[config.mk]
export PLATFORM = ihp-sg13g2
export DESIGN_NAME = i2c_target_regs
export DESIGN_NICKNAME = d
export VERILOG_FILES = /design/src/rtl/i2c_target_pkg.sv /design/src/rtl/i2c_line_sync.sv /design/src/rtl/i2c_target_regs.sv
export SDC_FILE = /design/constraint.sdc
export NUM_CORES = 1
export LEC_CHECK = 0
export BUFFER_PORTS_ARGS = -buffer_cell sg13g2_buf_4
export CORE_ASPECT_RATIO = 0.75
export CORE_MARGIN = 30
export CORE_UTILIZATION = 45
export DETAILED_ROUTE_END_ITERATION = 16
export GPL_TIMING_DRIVEN = 0
export MAX_ROUTING_LAYER = Metal4
export SLEW_MARGIN = 10
export SYNTH_ARGS = -nofsm -noshare
export SYNTH_HDL_FRONTEND = slang
export SYNTH_SLANG_ARGS = --single-unit
[constraint.sdc]
create_clock -name i_clk -period 5.8 [get_ports i_clk]
set_input_delay 0.29 -clock i_clk [delete_from_list [all_inputs] [get_ports i_clk]]
set_output_delay 0.29 -clock i_clk [all_outputs]
set_load 0.02 [all_outputs]
[src/rtl/i2c_target_pkg.sv]
// Shared types and constants for the I2C register target.
package i2c_target_pkg;

   localparam int unsigned PTR_W    = 4;
   localparam int unsigned BYTE_W   = 8;
   localparam int unsigned FILT_LEN = 3;
   localparam int unsigned CNT_W    = 3;

   typedef enum logic [3:0] {
      S_IDLE,
      S_ADDR,
      S_ADDR_ACK,
      S_PTR,
      S_PTR_ACK,
      S_WRITE,
      S_WRITE_ACK,
      S_READ,
      S_READ_ACK,
      S_IGNORE
   } state_t;

   // Majority vote over the glitch-filter window
   function automatic logic majority(input logic [FILT_LEN-1:0] v);
      int unsigned ones;
      ones = 0;
      for (int unsigned i = 0; i < FILT_LEN; i++) begin
         if (v[i]) ones++;
      end
      return (ones > (FILT_LEN / 2));
   endfunction

endpackage

[src/rtl/i2c_line_sync.sv]
// Bus line conditioner: 2-FF synchroniser, majority glitch filter and
// rise/fall detection on the filtered level.
module i2c_line_sync
   import i2c_target_pkg::*;
(
   input  logic i_clk,
   input  logic i_reset,
   input  logic i_line,
   output logic o_level,
   output logic o_rise,
   output logic o_fall
);

   logic [1:0]          r_sync;
   logic [FILT_LEN-2:0] r_hist;
   logic                r_filt;
   logic                r_filt_d;
   logic [FILT_LEN-1:0] w_window;

   // Window is the newest synchronised sample plus the history behind it
   assign w_window = {r_hist, r_sync[1]};

   // Synchronise, filter and delay the line; idle bus level is high
   always_ff @(posedge i_clk or posedge i_reset) begin
      if (i_reset) begin
         r_sync   <= '1;
         r_hist   <= '1;
         r_filt   <= 1'b1;
         r_filt_d <= 1'b1;
      end else begin
         r_sync   <= {r_sync[0], i_line};
         r_hist   <= w_window[FILT_LEN-2:0];
         r_filt   <= majority(w_window);
         r_filt_d <= r_filt;
      end
   end

   assign o_level = r_filt;
   assign o_rise  = r_filt & ~r_filt_d;
   assign o_fall  = ~r_filt & r_filt_d;

endmodule

[src/rtl/i2c_target_regs.sv]
// I2C target exposing a 16 x 8-bit register file at DEV_ADDR, with a local
// host port onto the same registers.
module i2c_target_regs
   import i2c_target_pkg::*;
#(
   parameter logic [6:0]  DEV_ADDR  = 7'h3C,
   parameter int unsigned REG_COUNT = 16
)(
   input  logic              i_clk,
   input  logic              i_reset,
   input  logic              i_sda_in,
   input  logic              i_scl_in,
   output logic              o_sda_oe,
   output logic              o_scl_oe,
   input  logic [PTR_W-1:0]  i_host_addr,
   output logic [BYTE_W-1:0] o_host_rdata,
   input  logic              i_host_we,
   input  logic [BYTE_W-1:0] i_host_wdata,
   output logic              o_wr_valid,
   output logic [PTR_W-1:0]  o_wr_addr,
   output logic [BYTE_W-1:0] o_wr_data,
   output logic              o_busy
);

   state_t              r_state;
   logic [CNT_W-1:0]    r_bitcnt;
   logic [BYTE_W-2:0]   r_shift;
   logic [PTR_W-1:0]    r_ptr;
   logic                r_nine;
   logic                r_sda_oe;
   logic                r_busy;
   logic                r_wr_valid;
   logic [PTR_W-1:0]    r_wr_addr;
   logic [BYTE_W-1:0]   r_wr_data;
   logic [BYTE_W-1:0]   r_regs [REG_COUNT];

   logic                w_scl_level;
   logic                w_scl_rise;
   logic                w_scl_fall;
   logic                w_sda_level;
   logic                w_sda_rise;
   logic                w_sda_fall;
   logic                w_start;
   logic                w_stop;
   logic                w_last_bit;
   logic                w_commit;
   logic [BYTE_W-1:0]   w_byte_in;

   i2c_line_sync u_scl_sync (
      .i_clk   (i_clk),
      .i_reset (i_reset),
      .i_line  (i_scl_in),
      .o_level (w_scl_level),
      .o_rise  (w_scl_rise),
      .o_fall  (w_scl_fall)
   );

   i2c_line_sync u_sda_sync (
      .i_clk   (i_clk),
      .i_reset (i_reset),
      .i_line  (i_sda_in),
      .o_level (w_sda_level),
      .o_rise  (w_sda_rise),
      .o_fall  (w_sda_fall)
   );

   assign w_start    = w_scl_level & w_sda_fall;
   assign w_stop     = w_scl_level & w_sda_rise;
   assign w_last_bit = (r_bitcnt == CNT_W'(BYTE_W - 1));
   assign w_byte_in  = {r_shift, w_sda_level};
   assign w_commit   = (r_state == S_WRITE) & w_scl_rise & w_last_bit & ~w_start & ~w_stop;

   // Bus protocol FSM: framing, ACK/data drive on SCL fall, pointer and commit strobe
   always_ff @(posedge i_clk or posedge i_reset) begin
      if (i_reset) begin
         r_state    <= S_IDLE;
         r_bitcnt   <= '0;
         r_shift    <= '0;
         r_ptr      <= '0;
         r_nine     <= 1'b0;
         r_sda_oe   <= 1'b0;
         r_busy     <= 1'b0;
         r_wr_valid <= 1'b0;
         r_wr_addr  <= '0;
         r_wr_data  <= '0;
      end else begin
         r_wr_valid <= 1'b0;
         if (w_start) begin
            r_state  <= S_ADDR;
            r_bitcnt <= '0;
            r_nine   <= 1'b0;
            r_sda_oe <= 1'b0;
         end else if (w_stop) begin
            r_state  <= S_IDLE;
            r_nine   <= 1'b0;
            r_sda_oe <= 1'b0;
            r_busy   <= 1'b0;
         end else begin
            case (r_state)
               S_ADDR, S_PTR, S_WRITE: begin
                  if (w_scl_rise) begin
                     r_shift  <= w_byte_in[BYTE_W-2:0];
                     r_bitcnt <= r_bitcnt + CNT_W'(1);
                     if (w_last_bit) begin
                        r_nine <= 1'b0;
                        if (r_state == S_ADDR) begin
                           if (w_byte_in[7:1] == DEV_ADDR) begin
                              r_busy  <= 1'b1;
                              r_state <= S_ADDR_ACK;
                           end else begin
                              r_busy  <= 1'b0;
                              r_state <= S_IGNORE;
                           end
                        end else if (r_state == S_PTR) begin
                           r_ptr   <= w_byte_in[PTR_W-1:0];
                           r_state <= S_PTR_ACK;
                        end else begin
                           r_wr_valid <= 1'b1;
                           r_wr_addr  <= r_ptr;
                           r_wr_data  <= w_byte_in;
                           r_ptr      <= r_ptr + PTR_W'(1);
                           r_state    <= S_WRITE_ACK;
                        end
                     end
                  end
               end

               // First fall drives ACK, 9th rise arms, following fall ends the slot
               S_ADDR_ACK, S_PTR_ACK, S_WRITE_ACK: begin
                  if (w_scl_fall) begin
                     if (!r_nine) begin
                        r_sda_oe <= 1'b1;
                     end else begin
                        r_nine   <= 1'b0;
                        r_bitcnt <= '0;
                        if ((r_state == S_ADDR_ACK) && r_shift[0]) begin
                           r_state  <= S_READ;
                           r_shift  <= r_regs[r_ptr][BYTE_W-2:0];
                           r_sda_oe <= ~r_regs[r_ptr][BYTE_W-1];
                        end else begin
                           r_sda_oe <= 1'b0;
                           r_state  <= (r_state == S_ADDR_ACK) ? S_PTR : S_WRITE;
                        end
                     end
                  end else if (w_scl_rise) begin
                     r_nine <= 1'b1;
                  end
               end

               S_READ: begin
                  if (w_scl_fall) begin
                     r_sda_oe <= ~r_shift[BYTE_W-2];
                     r_shift  <= {r_shift[BYTE_W-3:0], 1'b0};
                  end else if (w_scl_rise) begin
                     r_bitcnt <= r_bitcnt + CNT_W'(1);
                     if (w_last_bit) begin
                        r_nine  <= 1'b0;
                        r_state <= S_READ_ACK;
                     end
                  end
               end

               // NACK is decided on the 9th rise; ACK reloads on the closing fall
               S_READ_ACK: begin
                  if (w_scl_fall) begin
                     if (!r_nine) begin
                        r_sda_oe <= 1'b0;
                     end else begin
                        r_nine   <= 1'b0;
                        r_bitcnt <= '0;
                        r_state  <= S_READ;
                        r_shift  <= r_regs[r_ptr][BYTE_W-2:0];
                        r_sda_oe <= ~r_regs[r_ptr][BYTE_W-1];
                     end
                  end else if (w_scl_rise) begin
                     if (!w_sda_level) begin
                        r_nine <= 1'b1;
                        r_ptr  <= r_ptr + PTR_W'(1);
                     end else begin
                        r_state <= S_IGNORE;
                     end
                  end
               end

               default: begin
                  r_sda_oe <= 1'b0;
               end
            endcase
         end
      end
   end

   // Register file: bus commit is applied after the host write so it wins a same-index collision
   always_ff @(posedge i_clk or posedge i_reset) begin
      if (i_reset) begin
         for (int unsigned i = 0; i < REG_COUNT; i++) begin
            r_regs[i] <= '0;
         end
      end else begin
         if (i_host_we) r_regs[i_host_addr] <= i_host_wdata;
         if (w_commit)  r_regs[r_ptr]       <= w_byte_in;
      end
   end

   assign o_host_rdata = r_regs[i_host_addr];
   assign o_sda_oe     = r_sda_oe;
   assign o_scl_oe     = 1'b0;
   assign o_wr_valid   = r_wr_valid;
   assign o_wr_addr    = r_wr_addr;
   assign o_wr_data    = r_wr_data;
   assign o_busy       = r_busy;

endmodule

; ---- Word-level counts from Yosys, hierarchy flattened
; Index checks and enable logic that the tools add are counted.
[totals]
input_bits = 17
register_bits = 174
out_inout_bits = 24
[op_classes]
add_sub_neg = 6
reduce_logical = 22
mux = 95
n_eq_ne = 41
bitwise_logic = 22
magnitude_cmp = 6
[op_table]
columns = operator, count
row1 = bitwise mux 128 bit, 2
row2 = two-way mux 128 bit, 2
row3 = two-way mux 32 bit, 4
row4 = two-way mux 4 bit, 22
row5 = "adder 32 x 1 -> 32 bit, second input constant", 2
row6 = binary-select mux 8 bit (select 4 bit), 2
row7 = demux 8 bit (select 4 bit), 2
row8 = "> comparator 32 x 1 -> 1 bit, second input constant", 2
row9 = two-way mux 7 bit, 7
row10 = two-way mux 8 bit, 6
row11 = two-way mux 1 bit, 33
row12 = one-hot mux 7 bit (4 select lines), 1
row13 = two-way mux 3 bit, 8
row14 = "inequality test 4 bit, second input constant", 6
row15 = "inequality test 2 bit, second input constant", 10
row16 = "== test 4 x 3 -> 1 bit, second input constant", 4
row17 = one-hot mux 4 bit (4 select lines), 1
row18 = AND reduction 5 bit, 3
row19 = "inequality test 4 x 3 -> 1 bit, second input constant", 3
row20 = AND reduction 11 bit, 1
row21 = bitwise AND 1 bit, 10
row22 = ">= comparator 5 bit, second input constant", 2
row23 = "less-than comparator 5 x 1 -> 1 bit, second input constant", 2
row24 = "inequality test 5 x 4 -> 1 bit, second input constant", 2
row25 = other kinds (29), 55

; ---- Depth between registers and ports, before layout
; Gate-level depths: netlist (run 1).
[depth]
ltp_word = 11
depth_mapped = 11

; ---- Hierarchy
; Synthesis (run 1) repeated with hierarchy kept, for this count alone.
[unflattened]
cells_unflattened = 994
hier_area_um2 = 20191.8
[modules_own_cells]
columns = module, area_each_um2, n_inst, cells_per_inst
row1 = i2c_target_regs, 19476.9, 1, 966
row2 = i2c_line_sync, 357.4, 2, 14

; ---- Worst setup path before layout (run 1)
; OpenSTA, ideal clock, no wires.
[synth_timing]
path_type = input-to-output
from = in i_host_addr[0]
to = out o_host_rdata[0]
cell_stages = 4
setup_slack_ns = 4.174
t_arrival_ns = 1.336
path_buffers = 2
path_cell_list = buf_2 -> buf_1 -> mux4_1 -> mux4_1
[synth_between]
elab_chain_cells = 4
[synth_rtl]
columns = element, line_no
row1 = "start, declared", i2c_target_regs.sv:15  ; input logic [PTR_W-1:0] i_host_addr,
row2 = inverter 4 -> 5 bit (implied by the code), i2c_target_regs.sv:205  ; assign o_host_rdata = r_regs[i_host_addr];
row3 = binary-select mux 8 bit (select 4 bit), i2c_target_regs.sv:205
row4 = two-way mux 8 bit (implied by the code) (2 in series), i2c_target_regs.sv:205
row5 = "end, declared", i2c_target_regs.sv:16  ; output logic [BYTE_W-1:0] o_host_rdata,
; Every way passes these cells. The select of a mux whose other input is x is not followed.

; ---- Worst setup path after layout (run 1)
[layout_timing]
from = in i_host_addr[0]
to = out o_host_rdata[2]
; The elaborated chain is that of the path after synthesis.

==> metrics, run 1 <==
FILL cells around 2400; worst-path cell chain buf_4, buf_2, buf_1, buf_1, buf_1, mux4_1, mux4_1, buf_4; DIE WIDTH 302 um; post-DP HPWL 40.0 mm; global-route usage over all layers 0.127; Rows 48; H-tree level count 5; CP max stage cell buf_1; Tmin final about 2.5 ns; Pre-antenna DRT Iters 5; top-area cell type share of the netlist area 0.430; ANT nets after route 0; FF/Latch Area roughly 0.0085 sq mm; most common cell after layout, fill and taps aside buf_1; largest net degree at the start of global routing 17; Static Leak 1490 nW; Fmax achieved between 400 and 500 MHz; CTS tree done; Arr. time, crit path 2.17 ns; final core occ 0.516; Area contributors post-synth dfrbpq_1 (43%), mux2_1 (16%), mux4_1 (13%); ant diodes 0; post-cts sizing count 0; clk slew on worst S/H paths about 0.030 ns; maximum VDD drop around 3.0 mV; Crit path max-delay family buffers and inverters; Final #Nets 1238; IO Pins approximately 40; setup violators final 0; CTS root buf buf_8; area leader, netlist dfrbpq_1; die footprint about 0.073 sq mm; Yosys warning total 1; failing checks max-fanout violations; IO buf count 31; Synth Instances 1028; Pins Over Slew Limit 0; Fin Setup TNS 0 ns; Rel. slew slack 0.785; Starting Density 0.451; CP required 5.51 ns; via count 9095; Worst-Margin Slew about 0.54 ns; Final GP Congestion 0.602; Crit Path Max Fanout 8; Hold Fails Final Rpt 0; clock buffer count from CTS 49; element type at the critical path end primary output; synthesized flop and latch total ~170; max-fanout violation count 1; RSZ-0062 raised after global routing no; Post CTS Setup Buffer Count 0; final worst path period share 0.424; Layout Skew 0.0103 ns; distinct cell type count after synthesis 34; Mapped Avg Cell Area ~19 sq um; well-tap cell count 0; latest clock arrival within the worst-skew pair 0.38 ns; syn nets roughly 1000; first-pass GRT wire length 75.3 mm; WL/cell roughly 42 um; clock sink total roughly 170; Startpoint Class input port; multi-input logic area slightly above 0.01 sq mm; worst min path class in2reg; DR vias/cell approximately 7.4; CP bufs+invs 6; CP dominant cell by count buf_1; global route overflow 0; Seq/Total Area, Yosys 0.430; status complete, but fails checks; Synth-to-Final Area Change 14.3%; most frequent cells in the layout buf_1 (183), mux2_1 (174), dfrbpq_1 (174); P per Cell Area around 200 mW/mm^2; Die H 242 um; # hold bufs at CTS 0; CTS max path bufs 3; Post-Syn Area ~0.020 sq mm; final WL between 50 and 60 mm; kind of critical path in2out; initial antenna violation count 0; core area 0.0439 sq mm; Hold WS between 0.03 and 0.04 ns; vias in the first global route about 9500; max-cap viol count 0; DRC viols 0; Detailed Route Iter0 Violations roughly 560; slowest stage delay, CP about 0.46 ns; share of post-route cells with drive strength above 1 0.115
cell usage after synthesis:
| cell type | number |
|---|---|
| nor2_2 | 2 |
| tielo | 1 |
| xor2_1 | 2 |
| nand3b_1 | 3 |
| a221oi_1 | 11 |
| or2_1 | 2 |
| nor3_2 | 6 |
| or4_1 | 1 |
| nor4_1 | 4 |
| nor2_1 | 63 |
| nand2b_1 | 21 |
| buf_8 | 11 |
| nor4_2 | 3 |
| mux2_1 | 174 |
| nand2_1 | 68 |
| or3_1 | 3 |
| a21o_1 | 9 |
| a22oi_1 | 17 |
| inv_1 | 14 |
| dfrbpq_1 | 174 |
| a21oi_1 | 88 |
| nand2_2 | 6 |
| o21ai_1 | 83 |
| nand4_1 | 5 |
| nor3_1 | 13 |
| nand3_1 | 8 |
| nor2b_1 | 56 |
| buf_4 | 4 |
| and2_1 | 5 |
| and3_1 | 2 |
| mux4_1 | 66 |
| buf_2 | 30 |
| buf_1 | 72 |
| and4_1 | 1 |
area by class of cell:
type / count / area share
inverters: 14 / 0.00336
multi-input cells: 722 / 0.446
clock inverters: 14 / 0.00336
flip-flops and latches: 174 / 0.376
tie cells: 1 / 0.000320
plain buffers: 117 / 0.0491
clock buffers: 49 / 0.0664
repair buffers: 142 / 0.0554
report_power, final:
| part | switching (mW) | internal (mW) |
|---|---|---|
| clock | 0.425 | 0.826 |
| combinational | 0.543 | 0.547 |
| sequential | 0.128 | 1.95 |
| total | 1.10 | 3.32 |
final timing paths:
kind	from	end	slack, ns	cells after the start
worst max register to register	r_ptr[0]	r_regs[124]	3.40	9
min in group asynchronous	i_reset	r_regs[57]	0.52	4
worst max-delay path	i_host_addr[0]	o_host_rdata[2]	3.34	8
worst min register to register	u_scl_sync.r_sync[0]	u_scl_sync.r_sync[1]	0.19	0
worst min-delay path	i_scl_in	u_scl_sync.r_sync[0]	0.04	2
max in group asynchronous	i_reset	r_regs[90]	4.39	7
flip-flops by register name (all words and copies together), names as in the netlist, 2 cells and up:
register / flops
r_regs: 128
o_wr_data: 8
r_shift: 7
o_wr_addr: 4
r_ptr: 4
r_state: 4
r_bitcnt: 3
u_scl_sync.r_hist: 2
u_scl_sync.r_sync: 2
u_sda_sync.r_hist: 2
u_sda_sync.r_sync: 2
per-stage QoR:
step                      instance area [sq um]  setup slack [ns]  power (mW)  instances
after floorplan                           19800              2.35        2.83       1028
after CTS                                 22600              3.37        4.39       1233
after global routing                      22600              3.29        4.56       1233
final                                     22600              3.34        4.42       1233
after detailed placement                  21100              3.38        3.14       1170
after global placement                    20300             0.809        3.10       1059
cells by family after synthesis:
family / after synthesis / share of synthesized area
and+or+nand+nor: 272 / 0.120
muxes: 240 / 0.286
AOI/OAI and AO/OA: 208 / 0.101
DFF: 174 / 0.430
buffers and inverters: 131 / 0.0600
xor gates and xnor gates: 2 / 0.00147
other: 1 / 0.000366
metal layers:
metal,vias to the layer above,GRT usage,wire length (um)
Metal1,4319,-,-
Metal2,4465,0.193,22600
Metal3,311,0.174,26900
Metal4,0,0.00330,2230
Metal5,-,-,0
No activity file was read; power rests on OpenSTA's default activity.
==> inputs of run 2 (changes only) <==
clock period = 2.4 ns   (was 5.8 ns; I/O delays follow)
==> run 2 against run 1 <==
Against the previous run: total power up 140%; hold slack better by 0.094 ns; register-to-register slack worse by 3.4 ns; highest routed layer unchanged; combinational power up 140%; wire length up 2.0%; the flow still finishes with violations (max-fanout violations); critical path depth up 1; sequential share of layout area down 0.24 points; final cell count up 0.89%; non-clock buffer count up 11.
==> metrics, run 2 (synthesis results as in run 1) <==
status complete, but fails checks; failing checks max-fanout violations; Reg power frac 0.470; most common cell after layout, fill and taps aside buf_1; element type at the critical path end flop; Final GP Congestion around 0.60; latest clock arrival within the worst-skew pair between 0.3 and 0.4 ns; DR vias/cell between 7 and 8; Crit Path Max Fanout 8; vias in the first global route around 9400; core area about 0.044 sq mm; IO buf count 31; via count 9167; max-fanout violation count 1; first-pass GRT wire length about 76 mm; clock buffer count from CTS 49; multi-input logic area approximately 0.010 sq mm; Pins Over Slew Limit 0; Setup WS post-layout around 0.042 ns; max reg flops 128; DRC viols 0; Largest Register r_regs; Hold Fails Final Rpt 0; Tmin final 2.36 ns; WL/cell between 40 and 50 um; Starting Density 0.451; Arr. time, crit path 2.62 ns; Fmax achieved approximately 420 MHz; most frequent cells in the layout buf_1 (182), mux2_1 (174), dfrbpq_1 (174); Pre-antenna DRT Iters 5; Sw Ratio 0.248; combinational share of power 0.248; Detailed Route Iter0 Violations 690; DIE WIDTH ~300 um; Clk pwr share 0.282; ANT nets after route 0; FILL cells 2375; final WL ~53 mm; Crit path max-delay family buffers and inverters; kind of critical path reg2reg; CP required approximately 2.7 ns; IO Pins roughly 40; Layout Skew slightly above 0.009 ns; pre-CTS setup slack 0.0206 ns; Final #Nets approximately 1200; area of placed instances 0.0211 sq mm; CP bufs+invs 7; Static Leak around 1500 nW; CP dominant cell by count buf_1; Rel. slew slack 0.782; global route overflow 0; P per Cell Area approximately 470 mW/mm^2; CTS root buf buf_8; final worst path period share 0.983; Psw 2.64 mW; Rows 48; largest net degree at the start of global routing 17; slowest stage delay, CP 0.38 ns; CTS tree done; Synth-to-Final Area Change 15.1%; maximum VDD drop 9.18 mV; worst min path class in2reg; ant diodes 0; initial antenna violation count 0; worst-path cell chain buf_1, buf_2, buf_1, buf_1, buf_1, nor4_1, buf_2, buf_1, mux2_1; die footprint roughly 0.073 sq mm; internal power between 8 and 9 mW; max-cap viol count 0; CP max stage cell buf_1; global-route usage over all layers 0.130; well-tap cell count 0; post-DP HPWL between 40 and 50 mm; Fin Setup TNS 0 ns; Startpoint Class flop; CTS max path bufs 3; Worst-Margin Slew ~0.55 ns; share of post-route cells with drive strength above 1 0.123; final instance area 0.0228 sq mm; FF/Latch Area between 0.008 and 0.009 sq mm; H-tree level count 5; Die H about 240 um; Power Total 10.7 mW; setup violators final 0; clock sink total approximately 170; clk slew on worst S/H paths around 0.030 ns; RSZ-0062 raised after global routing no
## run 2: cell count changes in the layout (fill, tap and decap cells not counted), sizes merged
| cell | before | now |
|---|---|---|
| buf | 308 | 317 |
| dlygate4sd3 | 0 | 2 |
## run 2: path summary, 6_finish.rpt
| kind | from | end | slack, ns | cells past startpoint |
|---|---|---|---|---|
| setup / recovery | r_ptr[0] | r_regs[122] | 0.04 | 9 |
| hold / removal | i_host_wdata[6] | r_regs[94] | 0.13 | 3 |
| setup reg to reg | r_ptr[0] | r_regs[122] | 0.04 | 9 |
| hold reg to reg | u_scl_sync.r_sync[0] | u_scl_sync.r_sync[1] | 0.19 | 0 |
| max in group asynchronous | i_reset | o_wr_valid | 1.41 | 6 |
| min in group asynchronous | i_reset | r_regs[62] | 0.14 | 3 |
## run 2: area by class of cell
class	instances	share of cell area
Inverter	14	0.00342
Clock buffer	49	0.0660
Sequential cell	174	0.374
Multi-Input combinational cell	722	0.443
Clock inverter	14	0.00334
Timing Repair Buffer	153	0.0614
Buffer	117	0.0488
Tie cell	1	0.000318
## run 2: layer usage
layer,routed length (um),global-route usage,vias up
Metal1,-,-,4346
Metal2,23400,0.203,4452
Metal3,26900,0.174,369
Metal4,2400,0.00141,0
Metal5,0,-,-
## run 2: worst reg2reg max path, delay by kind of cell, from the launching register on
kind	cells	stage delay, ns
buffers and inverters	7	1.72
flip-flops	1	0.17
multiplexers	1	0.20
AND/OR/NAND/NOR	1	0.15
## run 2: what timing repair did
item | CTS | global route
endpoints found under the hold margin | 2 | 0
gates resized for setup | 0 | 7
hold buffers | 2 | 0
setup buffers | 0 | 10
endpoints found under the setup margin | 0 | 60
## run 2: stage by stage
step            util  hold WS [ns]  cells
6_report       0.519         0.133   1244
5_1_grt        0.519         0.107   1244
4_1_cts        0.517        0.0950   1234
3_5_place_dp   0.480         0.186   1169
3_3_place_gp   0.462         0.184   1059
2_1_floorplan      -         0.171   1028
## run 2: power by group through the flow
stage | Clock [mW] | Sequential [mW] | Combinational, mW
finish | 3.01 | 5.02 | 2.64
global route | 3.14 | 5.06 | 2.81
CTS | 3.01 | 5.00 | 2.59
detailed placement | 0 | 5.02 | 2.57
global placement | 0 | 5.04 | 2.41
floorplan | 0 | 4.93 | 1.88
